[src/rtl/coarse_sar_mux.sv]
// Time-multiplexed successive-approximation sequencer for the coarse CDU loop.
// Shares one ladder/comparator path across CHANNELS axes, with full SAR and +/-1 LSB tracking.
module coarse_sar_mux #(
  parameter int unsigned CHANNELS = 3,
  parameter int unsigned BITS     = 6,
  parameter int unsigned SETTLE   = 4,
  localparam int unsigned CHW     = (CHANNELS > 1) ? $clog2(CHANNELS) : 1
) (
  input  logic                     clk,
  input  logic                     rst_n,
  input  logic                     run,
  input  logic                     track,
  input  logic                     cmp,
  output logic [CHW-1:0]           chsel,
  output logic [BITS-1:0]          trial,
  output logic                     busy,
  output logic                     done,
  output logic [CHW-1:0]           done_ch,
  output logic [CHANNELS*BITS-1:0] angle,
  output logic [CHANNELS-1:0]      valid
);

  localparam int unsigned KW = (BITS > 1) ? $clog2(BITS) : 1;
  localparam int unsigned CW = $clog2(SETTLE + 1);
  localparam logic [CHW-1:0] LAST_CH = CHW'(CHANNELS - 1);

  typedef enum logic [2:0] {S_IDLE, S_LOAD, S_SETTLE, S_COMPARE, S_DONE} state_t;
  typedef enum logic {PH_UP, PH_HOLD} phase_t;

  state_t                    state_q, state_d;
  phase_t                    phase_q, phase_d;
  logic [CHW-1:0]            ch_q, ch_d;
  logic [CHW-1:0]            chsel_q, chsel_d;
  logic [BITS-1:0]           trial_q, trial_d;
  logic [BITS-1:0]           res_q, res_d;
  logic [KW-1:0]             k_q, k_d;
  logic [CW-1:0]             cnt_q, cnt_d;
  logic                      trk_q, trk_d;
  logic                      done_q, done_d;
  logic [CHW-1:0]            done_ch_q, done_ch_d;
  logic [CHANNELS*BITS-1:0]  angle_q, angle_d;
  logic [CHANNELS-1:0]       valid_q, valid_d;
  logic                      cmp_s1_q, cmp_s_q;
  logic [BITS-1:0]           cur_ang;
  logic [BITS-1:0]           t;

  assign cur_ang = angle_q[ch_q*BITS +: BITS];

  always_comb begin
    state_d   = state_q;
    phase_d   = phase_q;
    ch_d      = ch_q;
    chsel_d   = chsel_q;
    trial_d   = trial_q;
    res_d     = res_q;
    k_d       = k_q;
    cnt_d     = cnt_q;
    trk_d     = trk_q;
    done_d    = 1'b0;
    done_ch_d = done_ch_q;
    angle_d   = angle_q;
    valid_d   = valid_q;
    t         = trial_q;
    case (state_q)
      S_IDLE: begin
        if (run) begin
          ch_d    = '0;
          state_d = S_LOAD;
        end
      end
      S_LOAD: begin
        chsel_d = ch_q;
        // Tracking needs a previous full result to step from.
        trk_d   = track && valid_q[ch_q];
        if (track && valid_q[ch_q]) begin
          trial_d = cur_ang + 1'b1;
          phase_d = PH_UP;
        end else begin
          trial_d = BITS'(1) << (BITS - 1);
          k_d     = KW'(BITS - 1);
        end
        cnt_d   = CW'(SETTLE);
        state_d = S_SETTLE;
      end
      S_SETTLE: begin
        if (cnt_q == CW'(1)) state_d = S_COMPARE;
        else                 cnt_d   = cnt_q - 1'b1;
      end
      S_COMPARE: begin
        if (!trk_q) begin
          if (!cmp_s_q) t[k_q] = 1'b0;
          if (k_q != '0) begin
            t[k_q - 1'b1] = 1'b1;
            k_d           = k_q - 1'b1;
            cnt_d         = CW'(SETTLE);
            state_d       = S_SETTLE;
          end else begin
            res_d   = t;
            state_d = S_DONE;
          end
          trial_d = t;
        end else if (phase_q == PH_UP) begin
          if (cmp_s_q) begin
            res_d   = trial_q;
            state_d = S_DONE;
          end else begin
            trial_d = cur_ang;
            phase_d = PH_HOLD;
            cnt_d   = CW'(SETTLE);
            state_d = S_SETTLE;
          end
        end else begin
          res_d   = cmp_s_q ? cur_ang : cur_ang - 1'b1;
          state_d = S_DONE;
        end
      end
      S_DONE: begin
        angle_d[ch_q*BITS +: BITS] = res_q;
        valid_d[ch_q]              = 1'b1;
        done_d                     = 1'b1;
        done_ch_d                  = ch_q;
        if (ch_q != LAST_CH) begin
          ch_d    = ch_q + 1'b1;
          state_d = S_LOAD;
        end else if (run) begin
          ch_d    = '0;
          state_d = S_LOAD;
        end else begin
          state_d = S_IDLE;
        end
      end
      default: state_d = S_IDLE;
    endcase
  end

  always_ff @(posedge clk or negedge rst_n) begin
    if (!rst_n) begin
      state_q   <= S_IDLE;
      phase_q   <= PH_UP;
      ch_q      <= '0;
      chsel_q   <= '0;
      trial_q   <= '0;
      res_q     <= '0;
      k_q       <= '0;
      cnt_q     <= '0;
      trk_q     <= 1'b0;
      done_q    <= 1'b0;
      done_ch_q <= '0;
      angle_q   <= '0;
      valid_q   <= '0;
      cmp_s1_q  <= 1'b0;
      cmp_s_q   <= 1'b0;
    end else begin
      state_q   <= state_d;
      phase_q   <= phase_d;
      ch_q      <= ch_d;
      chsel_q   <= chsel_d;
      trial_q   <= trial_d;
      res_q     <= res_d;
      k_q       <= k_d;
      cnt_q     <= cnt_d;
      trk_q     <= trk_d;
      done_q    <= done_d;
      done_ch_q <= done_ch_d;
      angle_q   <= angle_d;
      valid_q   <= valid_d;
      cmp_s1_q  <= cmp;
      cmp_s_q   <= cmp_s1_q;
    end
  end

  assign chsel   = chsel_q;
  assign trial   = trial_q;
  assign busy    = (state_q != S_IDLE);
  assign done    = done_q;
  assign done_ch = done_ch_q;
  assign angle   = angle_q;
  assign valid   = valid_q;

endmodule

[config.mk]
export PLATFORM = asap7
export DESIGN_NAME = coarse_sar_mux
export DESIGN_NICKNAME = d
export VERILOG_FILES = /design/src/rtl/coarse_sar_mux.sv
export SDC_FILE = /design/constraint.sdc
export NUM_CORES = 1
export LEC_CHECK = 0
export BUFFER_PORTS_ARGS = -buffer_cell BUFx2_ASAP7_75t_R
export CAP_MARGIN = 15
export CORE_AREA = 2 2 13.1 13.3
export CORNER = BC
export DETAILED_ROUTE_END_ITERATION = 8
export DIE_AREA = 0 0 15.1 15.3
export GPL_ROUTABILITY_DRIVEN = 1
export GPL_TIMING_DRIVEN = 0
export MAX_ROUTING_LAYER = M5
export SLEW_MARGIN = 20
export SYNTH_ARGS = -nofsm -noshare
export SYNTH_HDL_FRONTEND = slang
export SYNTH_SLANG_ARGS = --single-unit
[constraint.sdc]
# times in ps, capacitances in fF
create_clock -name clk -period 425 [get_ports clk]
set_input_delay 63.75 -clock clk [delete_from_list [all_inputs] [get_ports clk]]
set_output_delay 63.75 -clock clk [all_outputs]
set_load 0.5 [all_outputs]
==> impl_summary.txt, run 1 <==
----------------------------------------------------
[Status]
  Result of the run ... complete, no violations

[Timing]
  Final number of max-transition violations ... 0
  Setup TNS after final layout ... 0 ps
  Setup clock skew after layout ... around 4.0 ps
  Highest Clock Rate ... 4190 MHz
  Min Clock Period, post-route ... ~240 ps
  Setup Viol. Count Final ... 0
  Transition time at the pin with the least slew margin ... 175 ps
  Worst hold slack ... roughly 16 ps
  Worst relative slew slack ... 0.454
  Ratio of final minimum period to clock period ... 0.562
  Number of hold violations in the final report ... 0
  Unrepaired setup endpoints after global routing ... no

[Global routing]
  All-layer global routing usage ... 0.0736
  Largest net degree at the start of global routing ... 54
  Global-route congestion overflow total ... 0
  Vias in the first global route ... 3,202
  First-pass GRT wire length ... 1.68 mm

[Logic synthesis]
  Proportion of synthesized flip-flops having asynchronous set or reset ... 1.00
  Seq cells post-synth ... 53
  Cell area after synthesis ... 48.4 sq um
  Avg Inst Size Synth ... 0.132 sq um
  Post-synthesis instance total ... between 300 and 400
  Synthesis warning total ... 1
  Share of the yosys chip area belonging to registers ... 0.415
  Most frequently used flop master after synthesis ... DFFASRHQNx1_ASAP7_75t_R
  Distinct cells, synth ... 34

[Setup path]
  Arrival time worst endpoint ... 175 ps
  Type of the worst setup path ... reg2out
  Setup crit end kind ... output port
  Largest fanout on the critical path ... 10
  Number of cells traversed by the worst register-to-register path ... 7
  Crit start category ... register
  Worst EP required ... between 300 and 400 ps

[Detailed routing]
  Total M3 wirelength after detailed routing ... just over 500 um
  Detailed-route vias per instance ... roughly 6.6
  Number of detailed-routing iterations run before antenna repair ... 4
  Routed vias ... 3,596
  WL per Instance ... 1.98 um
  M4 Wirelength ... 91 um
  Remaining DRCs ... 0
  Routed Wire Length ... 1.08 mm
  Count of nets left with antenna violations after detail routing ... 0
  Total routed wire length on the M2 layer ... 459 um
  DR iter-0 viols ... 99

[Place]
  RD Place Congestion ... 0.608
  Number of port buffers ... 37
  Placed wire-length estimate after detailed placement ... 812 um

[Layout]
  Number of nets in the layout ... 468
  Leading cell type in the layout, fill and taps excluded ... BUFx2_ASAP7_75t_R
  Fill cell total of the finished layout ... 673
  Most frequent cells in the layout ... 57 x BUFx2_ASAP7_75t_R, 53 x INVx1_ASAP7_75t_R, 53 x DFFASRHQNx1_ASAP7_75t_R, 53 x TIEHIx1_ASAP7_75t_R, 46 x NAND2x1_ASAP7_75t_R
  # diodes ... 0
  Fraction of layout cells with a size suffix above 1 ... 0.323
  Post-synthesis to final-layout area growth ... 16.8%

[CTS]
  Setup Fix Bufs, Post-CTS ... 0
  H-tree lvl count ... 2
  Number of buffers on the longest clock path ... 2
  Number of hold-repair buffers added at the cts stage ... 0
  TritonCTS clock tree ... built
  Cell at the root of the clock tree ... BUFx4_ASAP7_75t_R
  Clock sink count ... 53
  Clock latency reported for the late side of the worst-skew pair ... 45 ps
  Num CTS Buffers ... 5
  Clock transition at the registers of the reported paths ... 21 ps
  Gates resized, CTS repair ... 0

[Floorplan]
  Initial Utilization ... 0.397
  Number of placement rows ... between 40 and 50
  Horizontal die dimension ... 15.1 um
  Ports placed on the boundary ... 38
  Area enclosed by the die boundary ... 231 sq um
  Std-Cell Core Area ... 122 sq um
  DIE HEIGHT ... approximately 15 um

[Run]
  Number of violations of the max-capacitance limit ... 0

[Pwr]
  Leakage power total ... approximately 0.032 uW
  Power Dens Cells ... 14,400 nW/um^2
  Worst supply voltage drop on vdd ... 4310 uV
  Design Power ... 814 uW

[Hold path]
  Hold Path Cell Cnt ... 1
  Min-delay worst type ... in2reg

----------------------------------------------------
## worst max-delay path, cell delays in order, from the launching register on
cell	delay (ps)
DFFASRHQNx1_ASAP7_75t_R	41
BUFx2_ASAP7_75t_R	23
BUFx2_ASAP7_75t_R	28
AND3x1_ASAP7_75t_R	20
INVx1_ASAP7_75t_R	6
BUFx2_ASAP7_75t_R	13
## worst paths after layout
| kind | from | endpoint | slack [ps] |
|---|---|---|---|
| max | state_q[2]$_DFFE_PN0P_ | busy | 186 |
| min | cmp | cmp_s1_q$_DFF_PN0_ | 16 |
| max reg2reg | ch_q[0]$_DFFE_PN0P_ | trial[3]$_DFFE_PN0P_ | 203 |
| min reg2reg | cmp_s1_q$_DFF_PN0_ | cmp_s_q$_DFF_PN0_ | 32 |
| max in group asynchronous | rst_n | res_q[1]$_DFFE_PN0P_ | 341 |
| min in group asynchronous | rst_n | valid[2]$_DFFE_PN0P_ | 53 |
## flip-flops by register name, indices dropped and copies added, names as in the netlist
name / flops
cmp_s1_q: 1
done_ch: 2
angle: 18
cnt_q: 3
res_q: 6
k_q: 3
valid: 3
phase_q: 1
trk_q: 1
ch_q: 2
state_q: 3
chsel: 2
done: 1
trial: 6
cmp_s_q: 1
## Yosys cell counts (8+ instances only)
library cell | instances | area, sq um
AND2x2_ASAP7_75t_R | 12 | 1.05
AND3x1_ASAP7_75t_R | 17 | 1.49
AO21x1_ASAP7_75t_R | 21 | 1.84
AOI21x1_ASAP7_75t_R | 8 | 0.933
BUFx2_ASAP7_75t_R | 18 | 1.31
DFFASRHQNx1_ASAP7_75t_R | 53 | 20.1
INVx1_ASAP7_75t_R | 53 | 2.32
NAND2x1_ASAP7_75t_R | 46 | 4.02
OA211x2_ASAP7_75t_R | 12 | 1.40
OA21x2_ASAP7_75t_R | 42 | 4.29
OR3x1_ASAP7_75t_R | 19 | 1.66
## area by class of cell
type / instances / area (sq um) / share of cell area
Tap cell: 82 / 2.39 / 0.0423
Tie cell: 53 / 2.32 / 0.0410
Timing Repair Buffer: 37 / 2.70 / 0.0478
Clock inverter: 1 / 0.0875 / 0.00155
Buffer: 24 / 2.13 / 0.0377
Sequential cell: 53 / 20.1 / 0.356
Clock buffer: 7 / 0.656 / 0.0116
Inverter: 53 / 2.32 / 0.0410
Multi-Input combinational cell: 236 / 23.8 / 0.421
## through the flow
stage          setup slack [ps]  utilization  cells  instance area (sq um)
5_1_grt                     179        0.463    546                   56.5
3_5_place_dp                205        0.457    538                   55.7
3_3_place_gp                205        0.457    538                   55.7
6_report                    186        0.463    546                   56.5
4_1_cts                     185        0.463    546                   56.5
2_1_floorplan               219            -    419                   50.7
## metal layers
metal  track usage  vias up  share of wire
M4          0.0192       19          0.084
M5          0.0126        0          0.019
M6               -        0              0
M2           0.134     2042           0.43
M1               -     1366              -
M3           0.110      169           0.47
M7               -        -              0
## report_power, final
| part | total (uW) | leakage, uW | switching (uW) | internal [uW] |
|---|---|---|---|---|
| Sequential | 267 | 0.00571 | 46.1 | 221 |
| Combinational | 450 | 0.0255 | 220 | 230 |
| Clock | 97.1 | 0.000533 | 61.1 | 36.1 |
| Total | 814 | 0.0318 | 328 | 486 |
## cell families after synthesis
logic type,synth area share
and+or+nand+nor,0.226
xor gates and xnor gates,0.0274
AOI/OAI and AO/OA,0.239
buffers and inverters,0.0919
DFF,0.415
other,0.000904
Power figures use the tool's default switching activity.
==> inputs of run 2 (changes only) <==
==> constraint.sdc (replaced) <==
# times in ps, capacitances in fF
create_clock -name clk -period 240 [get_ports clk]
set_input_delay 36 -clock clk [delete_from_list [all_inputs] [get_ports clk]]
set_output_delay 36 -clock clk [all_outputs]
set_load 0.5 [all_outputs]
==> run 2 against run 1 <==
Power up 77%; clock power up 77%; non-clock buffer count up 2; global-route usage about the same; final area up 0.26%; wire length about the same; utilization up 0.12 points; hold slack worse by 3.4 ps; via count up 0.33%; clock-buffer cell count unchanged; flip-flop and latch count unchanged; critical path type is now reg2reg; highest routed layer unchanged.
==> impl_summary.txt, run 2 (same netlist as run 1, synthesis figures left out) <==
----------------------------------------------------
[Setup path]
  Type of the worst setup path ... reg2reg (was reg2out)
  Worst EP required ... 273 ps (was 361 ps)
  Largest fanout on the critical path ... 10 (unchanged)
  CP max stage cell ... DFFASRHQNx1_ASAP7_75t_R (unchanged)
  Crit start category ... register (unchanged)
  Arrival time worst endpoint ... 256 ps (was 175 ps)
  Stage delay of the slowest cell on the critical path ... 46 ps (was 41 ps)
  Setup crit end kind ... register (was output port)
  Cell-by-cell listing of the critical path ... INVx1 > BUFx2 > AND3x1 > OA222x2 > XOR2x2 > AO22x1 > OA21x2 (was BUFx2 > BUFx2 > AND3x1 > INVx1 > BUFx2)

[Floorplan]
  Ports placed on the boundary ... 38 (unchanged)
  Number of placement rows ... 41 (unchanged)
  Horizontal die dimension ... 15.1 um (unchanged)
  Area enclosed by the die boundary ... 231 sq um (unchanged)
  DIE HEIGHT ... 15.3 um (unchanged)
  Std-Cell Core Area ... 122 sq um (unchanged)
  Initial Utilization ... 0.397 (unchanged)

[Run]
  Number of violations of the max-capacitance limit ... 0 (unchanged)

[Detailed routing]
  Highest metal layer used by the detailed router ... M5 (unchanged)
  M4 Wirelength ... 86 um (was 91 um)
  WL per Instance ... 1.97 um (was 1.98 um)
  Remaining DRCs ... 0 (unchanged)
  Detailed-route vias per instance ... 6.58 (was 6.59)
  Routed vias ... 3,608 (was 3,596)
  Routed Wire Length ... 1.08 mm (about the same)
  Total M3 wirelength after detailed routing ... 511 um (was 507 um)
  DR iter-0 viols ... 93 (was 99)
  Total routed wire length on the M2 layer ... 461 um (was 459 um)
  Number of detailed-routing iterations run before antenna repair ... 4 (unchanged)
  Count of nets left with antenna violations after detail routing ... 0 (unchanged)

[CTS]
  Clock sink count ... 53 (unchanged)
  TritonCTS clock tree ... built (unchanged)
  Clock transition at the registers of the reported paths ... 22 ps (was 21 ps)
  Setup Fix Bufs, Post-CTS ... 0 (unchanged)
  H-tree lvl count ... 2 (unchanged)
  Gates resized, CTS repair ... 0 (unchanged)
  Num CTS Buffers ... 5 (unchanged)
  Clock latency reported for the late side of the worst-skew pair ... 45 ps (about the same)
  Number of buffers on the longest clock path ... 2 (unchanged)
  Cell at the root of the clock tree ... BUFx4_ASAP7_75t_R (unchanged)

[Layout]
  Max FFs per register ... 18 (unchanged)
  Leading cell type in the layout, fill and taps excluded ... BUFx2_ASAP7_75t_R (unchanged)
  Fraction of layout cells with a size suffix above 1 ... 0.326 (was 0.323)
  Layout Cells excl Fill ... 548 (was 546)
  Most frequent cells in the layout ... 59 x BUFx2_ASAP7_75t_R, 53 x INVx1_ASAP7_75t_R, 53 x DFFASRHQNx1_ASAP7_75t_R, 53 x TIEHIx1_ASAP7_75t_R, 46 x NAND2x1_ASAP7_75t_R (was 57 x BUFx2_ASAP7_75t_R, 53 x INVx1_ASAP7_75t_R, 53 x DFFASRHQNx1_ASAP7_75t_R, 53 x TIEHIx1_ASAP7_75t_R, 46 x NAND2x1_ASAP7_75t_R)
  Final Util ... 0.464 (was 0.463)
  Fill cell total of the finished layout ... 674 (was 673)
  Footprint of the multi-input gates ... 23.8 sq um (unchanged)
  Number of nets in the layout ... 470 (was 468)
  # diodes ... 0 (unchanged)
  Post-synthesis to final-layout area growth ... 17.1% (was 16.8%)
  FF+latch area ... 20.1 sq um (unchanged)
  Area of all placed cells without fillers ... 56.6 sq um (was 56.5 sq um)

[Global routing]
  Vias in the first global route ... 3,214 (was 3,202)
  First-pass GRT wire length ... 1.68 mm (about the same)
  Largest net degree at the start of global routing ... 54 (unchanged)
  All-layer global routing usage ... 0.0737 (was 0.0736)
  Global-route congestion overflow total ... 0 (unchanged)

[Timing]
  Ratio of final minimum period to clock period ... 0.929
  Unrepaired setup endpoints after global routing ... no (unchanged)
  Transition time at the pin with the least slew margin ... 175 ps (about the same)
  Setup clock skew after layout ... 3.88 ps (was 3.99 ps)
  Worst relative slew slack ... 0.454 (about the same)
  Setup Viol. Count Final ... 0 (unchanged)
  Highest Clock Rate ... 4490 MHz
  Min Clock Period, post-route ... ~220 ps
  Setup slack of the critical path after layout ... 17.1 ps (was 186 ps)
  Final number of max-transition violations ... 0 (unchanged)
  Number of hold violations in the final report ... 0 (unchanged)
  Setup TNS after final layout ... 0 ps (unchanged)

[Place]
  Number of port buffers ... 37 (unchanged)
  Placed instance count ... 538 (unchanged)
  Placed Area ... 55.7 sq um (unchanged)
  RD Place Congestion ... 0.608 (unchanged)
  Placed wire-length estimate after detailed placement ... 812 um (unchanged)
  Dpl ws ... 20.5 ps (was 205 ps)

[Status]
  Result of the run ... complete, no violations (unchanged)

[Pwr]
  Net switching fraction of the power ... 0.402 (about the same)
  Leakage power total ... 0.0319 uW (was 0.0318 uW)
  Worst supply voltage drop on vdd ... 7630 uV (was 4310 uV)
  Power dissipated by switching net loads ... 579 uW (was 328 uW)
  Design internal power ... 862 uW (was 486 uW)
  Part of the power in registers ... 0.328 (about the same)
  Portion of total power attributed to the clock network ... 0.119 (about the same)
  Combinational cell fraction of total power ... 0.553 (about the same)
  Power Dens Cells ... 25,500 nW/um^2 (was 14,400 nW/um^2)

[Hold path]
  Min-delay worst type ... in2reg (unchanged)

----------------------------------------------------
[run 2: changes by cell type in the layout (fill, tap and decap cells not counted), sizes merged]
cell	previous run	this run
BUF	68	70
[run 2: path summary, 6_finish.rpt]
path / from / cells past startpoint / end / slack, ps
worst max-delay path: ch_q[0]$_DFFE_PN0P_ / 7 / trial[3]$_DFFE_PN0P_ / 17
worst min-delay path: cmp / 3 / cmp_s1_q$_DFF_PN0_ / 13
worst min register to register: cmp_s1_q$_DFF_PN0_ / 1 / cmp_s_q$_DFF_PN0_ / 32
min in group asynchronous: rst_n / 1 / valid[2]$_DFFE_PN0P_ / 25
worst max register to register: ch_q[0]$_DFFE_PN0P_ / 7 / trial[3]$_DFFE_PN0P_ / 17
max in group asynchronous: rst_n / 1 / k_q[0]$_DFFE_PN0P_ / 184
[run 2: stage by stage]
| step | power (uW) | hold slack, ps |
|---|---|---|
| global route | 1500 | 10.2 |
| CTS | 1450 | 10.8 |
| global placement | 1280 | 31.4 |
| detailed placement | 1280 | 32.0 |
| floorplan | 1140 | 19.1 |
| finish | 1440 | 12.7 |
[run 2: cell type report]
| class | instances | share of cell area |
|---|---|---|
| inverters | 53 | 0.0409 |
| plain buffers | 24 | 0.0376 |
| flip-flops and latches | 53 | 0.355 |
| clock inverters | 1 | 0.00154 |
| repair buffers | 39 | 0.0502 |
| multi-input cells | 236 | 0.420 |
| well taps | 82 | 0.0422 |
| tie cells | 53 | 0.0409 |
| clock buffers | 7 | 0.0116 |
[run 2: power groups by stage]
stage	sequential [uW]	combinational (uW)	clock [uW]
floorplan	471	666	0
global placement	481	796	0
detailed placement	483	798	0
CTS	474	803	177
global route	479	840	185
finish	472	797	172
[run 2: layer usage]
metal	global-route usage	vias up
M5	0.0126	0
M1	-	1370
M6	-	0
M3	0.110	165
M7	-	-
M4	0.0185	19
M2	0.134	2054
[run 2: timing repair]
| item | CTS | global route |
|---|---|---|
| endpoints found under the hold margin | 1 | 0 |
| hold buffers | 2 | 0 |
| endpoints found under the setup margin | 0 | 0 |
[run 2: worst max-delay path, delay by kind of cell (launching register included)]
kind / cells / cell delay [ps]
xor gates and xnor gates: 1 / 28
and+or+nand+nor: 1 / 28
AOI/OAI and AO/OA: 3 / 68
buffers and inverters: 2 / 41
DFF: 1 / 46
==> inputs of run 3 (changes only) <==
--- a/config.mk
+++ b/config.mk
@@ -7,10 +7,10 @@
 export LEC_CHECK = 0
 export BUFFER_PORTS_ARGS = -buffer_cell BUFx2_ASAP7_75t_R
 export CAP_MARGIN = 15
-export CORE_AREA = 2 2 13.1 13.3
+export CORE_AREA = 2 2 12.5 12.7
 export CORNER = BC
 export DETAILED_ROUTE_END_ITERATION = 8
-export DIE_AREA = 0 0 15.1 15.3
+export DIE_AREA = 0 0 14.5 14.7
 export GPL_ROUTABILITY_DRIVEN = 1
 export GPL_TIMING_DRIVEN = 0
 export MAX_ROUTING_LAYER = M5
==> run 3 against run 2 <==
Utilization is 5.1 points higher; hold slack got worse by 2.8 ps; combinational power is essentially flat; sequential power about the same; global-route usage grew 0.48 points; final cell count fell by 0.73%; highest routed layer unchanged.
==> impl_summary.txt, run 3 (same netlist as run 1, synthesis figures left out) <==
----------------------------------------------------
[Status]
  Result of the run ... complete, no violations (unchanged)

[Pwr]
  Design internal power ... 865 uW (was 862 uW)
  Power Dens Cells ... 25,500 nW/um^2 (about the same)
  Combinational cell fraction of total power ... 0.550 (was 0.553)
  Part of the power in registers ... 0.328 (about the same)
  Power dissipated by switching net loads ... 579 uW (about the same)
  Worst supply voltage drop on vdd ... 7170 uV (was 7630 uV)
  Portion of total power attributed to the clock network ... 0.121 (was 0.119)
  Net switching fraction of the power ... 0.401 (was 0.402)
  Leakage power total ... 0.0319 uW (about the same)

[CTS]
  Setup Fix Bufs, Post-CTS ... 0 (unchanged)
  Clock transition at the registers of the reported paths ... 36 ps (was 22 ps)
  Num CTS Buffers ... 5 (unchanged)
  Number of buffers on the longest clock path ... 2 (unchanged)
  Clock sink count ... 53 (unchanged)
  Cell at the root of the clock tree ... BUFx2_ASAP7_75t_R (was BUFx4_ASAP7_75t_R)
  Clock latency reported for the late side of the worst-skew pair ... 45 ps (about the same)
  H-tree lvl count ... 2 (unchanged)
  TritonCTS clock tree ... built (unchanged)

[Layout]
  Most frequent cells in the layout ... 63 x BUFx2_ASAP7_75t_R, 53 x INVx1_ASAP7_75t_R, 53 x DFFASRHQNx1_ASAP7_75t_R, 53 x TIEHIx1_ASAP7_75t_R, 46 x NAND2x1_ASAP7_75t_R (was 59 x BUFx2_ASAP7_75t_R, 53 x INVx1_ASAP7_75t_R, 53 x DFFASRHQNx1_ASAP7_75t_R, 53 x TIEHIx1_ASAP7_75t_R, 46 x NAND2x1_ASAP7_75t_R)
  FF+latch area ... 20.1 sq um (unchanged)
  Number of nets in the layout ... 470 (unchanged)
  Leading cell type in the layout, fill and taps excluded ... BUFx2_ASAP7_75t_R (unchanged)
  # diodes ... 0 (unchanged)
  Fill cell total of the finished layout ... 597 (was 674)
  Area of all placed cells without fillers ... 56.5 sq um (was 56.6 sq um)
  Layout Cells excl Fill ... 544 (was 548)
  Final Util ... 0.515 (was 0.464)
  Post-synthesis to final-layout area growth ... 16.9% (was 17.1%)
  Max FFs per register ... 18 (unchanged)
  Fraction of layout cells with a size suffix above 1 ... 0.326 (unchanged)
  Footprint of the multi-input gates ... 23.8 sq um (unchanged)

[Timing]
  Number of hold violations in the final report ... 0 (unchanged)
  Worst relative slew slack ... 0.429 (was 0.454)
  Setup TNS after final layout ... 0 ps (unchanged)
  Final number of max-transition violations ... 0 (unchanged)
  Unrepaired setup endpoints after global routing ... no (unchanged)
  Setup clock skew after layout ... 6.07 ps (was 3.88 ps)
  Min Clock Period, post-route ... 229 ps (was 223 ps)
  Transition time at the pin with the least slew margin ... 183 ps (was 175 ps)
  Setup Viol. Count Final ... 0 (unchanged)
  Ratio of final minimum period to clock period ... 0.954 (was 0.929)
  Setup slack of the critical path after layout ... 11.1 ps (was 17.1 ps)
  Highest Clock Rate ... 4370 MHz (was 4490 MHz)

[Place]
  RD Place Congestion ... 0.613 (was 0.608)
  Number of port buffers ... 37 (unchanged)
  Dpl ws ... 20.0 ps (was 20.5 ps)
  Placed wire-length estimate after detailed placement ... 801 um (was 812 um)
  Placed Area ... 55.6 sq um (was 55.7 sq um)
  Placed instance count ... 534 (was 538)

[Detailed routing]
  Count of nets left with antenna violations after detail routing ... 0 (unchanged)
  DR iter-0 viols ... 66 (was 93)
  Routed vias ... 3,522 (was 3,608)
  Detailed-route vias per instance ... 6.47 (was 6.58)
  Remaining DRCs ... 0 (unchanged)
  WL per Instance ... 1.93 um (was 1.97 um)
  Routed Wire Length ... 1.05 mm (was 1.08 mm)
  Number of detailed-routing iterations run before antenna repair ... 2 (was 4)

[Floorplan]
  Ports placed on the boundary ... 38 (unchanged)
  Area enclosed by the die boundary ... 213 sq um (was 231 sq um)
  Initial Utilization ... 0.441 (was 0.397)
  Number of placement rows ... 39 (was 41)
  Horizontal die dimension ... 14.5 um (was 15.1 um)
  DIE HEIGHT ... 14.7 um (was 15.3 um)
  Std-Cell Core Area ... 110 sq um (was 122 sq um)

[Global routing]
  All-layer global routing usage ... 0.0784 (was 0.0737)
  Vias in the first global route ... 3,178 (was 3,214)
  First-pass GRT wire length ... 1.65 mm (was 1.68 mm)
  Largest net degree at the start of global routing ... 54 (unchanged)
  Global-route congestion overflow total ... 0 (unchanged)

[Setup path]
  Crit start category ... register (unchanged)
  Setup crit end kind ... register (unchanged)
  Arrival time worst endpoint ... 260 ps (was 256 ps)
  Worst setup slack for register-to-register paths ... 11 ps (was 17 ps)
  Cell-by-cell listing of the critical path ... INVx1 > BUFx2 > AND3x1 > OA222x2 > XOR2x2 > AO22x1 > OA21x2 (unchanged)
  CP max stage cell ... DFFASRHQNx1_ASAP7_75t_R (unchanged)
  Worst EP required ... 271 ps (was 273 ps)
  Stage delay of the slowest cell on the critical path ... 48 ps (was 46 ps)
  Type of the worst setup path ... reg2reg (unchanged)
  Largest fanout on the critical path ... 10 (unchanged)

[Hold path]
  Min-delay worst type ... in2reg (unchanged)

[Run]
  Number of violations of the max-capacitance limit ... 0 (unchanged)

----------------------------------------------------
## run 3: changes by cell type in the layout (fill, tap and decap cells not counted)
| cell | before | now |
|---|---|---|
| BUFx4_ASAP7_75t_R | 5 | 0 |
| BUFx2_ASAP7_75t_R | 59 | 63 |
| INVx5_ASAP7_75t_R | 0 | 1 |
| INVx4_ASAP7_75t_R | 1 | 0 |
| BUFx12_ASAP7_75t_R | 0 | 1 |
## run 3: repair_timing
action,in CTS,in global routing
hold buffers,2,0
hold endpoints to repair,1,0
gates resized for setup,0,0
## run 3: per-stage QoR
stage / total power [uW] / hold slack, ps
2_1_floorplan: 1140 / 19.1
3_3_place_gp: 1270 / 31.8
3_5_place_dp: 1280 / 31.9
4_1_cts: 1450 / 8.05
5_1_grt: 1510 / 5.11
6_report: 1440 / 9.84
## run 3: power by group through the flow
| stage | clock network [uW] | registers, uW | logic (uW) |
|---|---|---|---|
| 5_1_grt | 191 | 481 | 837 |
| 3_3_place_gp | 0 | 482 | 792 |
| 4_1_cts | 181 | 474 | 799 |
| 6_report | 175 | 474 | 795 |
| 3_5_place_dp | 0 | 484 | 795 |
| 2_1_floorplan | 0 | 471 | 666 |
## run 3: area by class of cell
type / instances / area share
Buffer: 24 / 0.0376
Clock buffer: 7 / 0.0119
Clock inverter: 1 / 0.00181
Inverter: 53 / 0.0410
Multi-Input combinational cell: 236 / 0.421
Sequential cell: 53 / 0.355
Tap cell: 78 / 0.0402
Tie cell: 53 / 0.0410
Timing Repair Buffer: 39 / 0.0503
## run 3: metal layers
metal,part of all wire,routed length (um),up-vias,global-route usage
M1,-,-,1369,-
M2,0.40,424,1954,0.137
M6,0,0,0,-
M4,0.072,76,24,0.0162
M3,0.50,523,175,0.123
M5,0.024,25,0,0.0153
M7,0,0,-,-
## run 3: path summary, 6_finish.rpt
kind,startpoint,end,cells past startpoint
min in group asynchronous,rst_n,angle[1]$_DFFE_PN0P_,1
worst min-delay path,cmp,cmp_s1_q$_DFF_PN0_,3
max in group asynchronous,rst_n,trial[3]$_DFFE_PN0P_,1
worst min register to register,cmp_s1_q$_DFF_PN0_,cmp_s_q$_DFF_PN0_,1
worst max-delay path,ch_q[0]$_DFFE_PN0P_,trial[3]$_DFFE_PN0P_,7
worst max register to register,ch_q[0]$_DFFE_PN0P_,trial[3]$_DFFE_PN0P_,7
## run 3: worst max-delay path: cells and delay by family (launching register included)
kind / cells / cell delay (ps)
xor+xnor: 1 / 28
buf+inv: 2 / 42
compound gates: 3 / 68
simple gates: 1 / 28
flops: 1 / 48
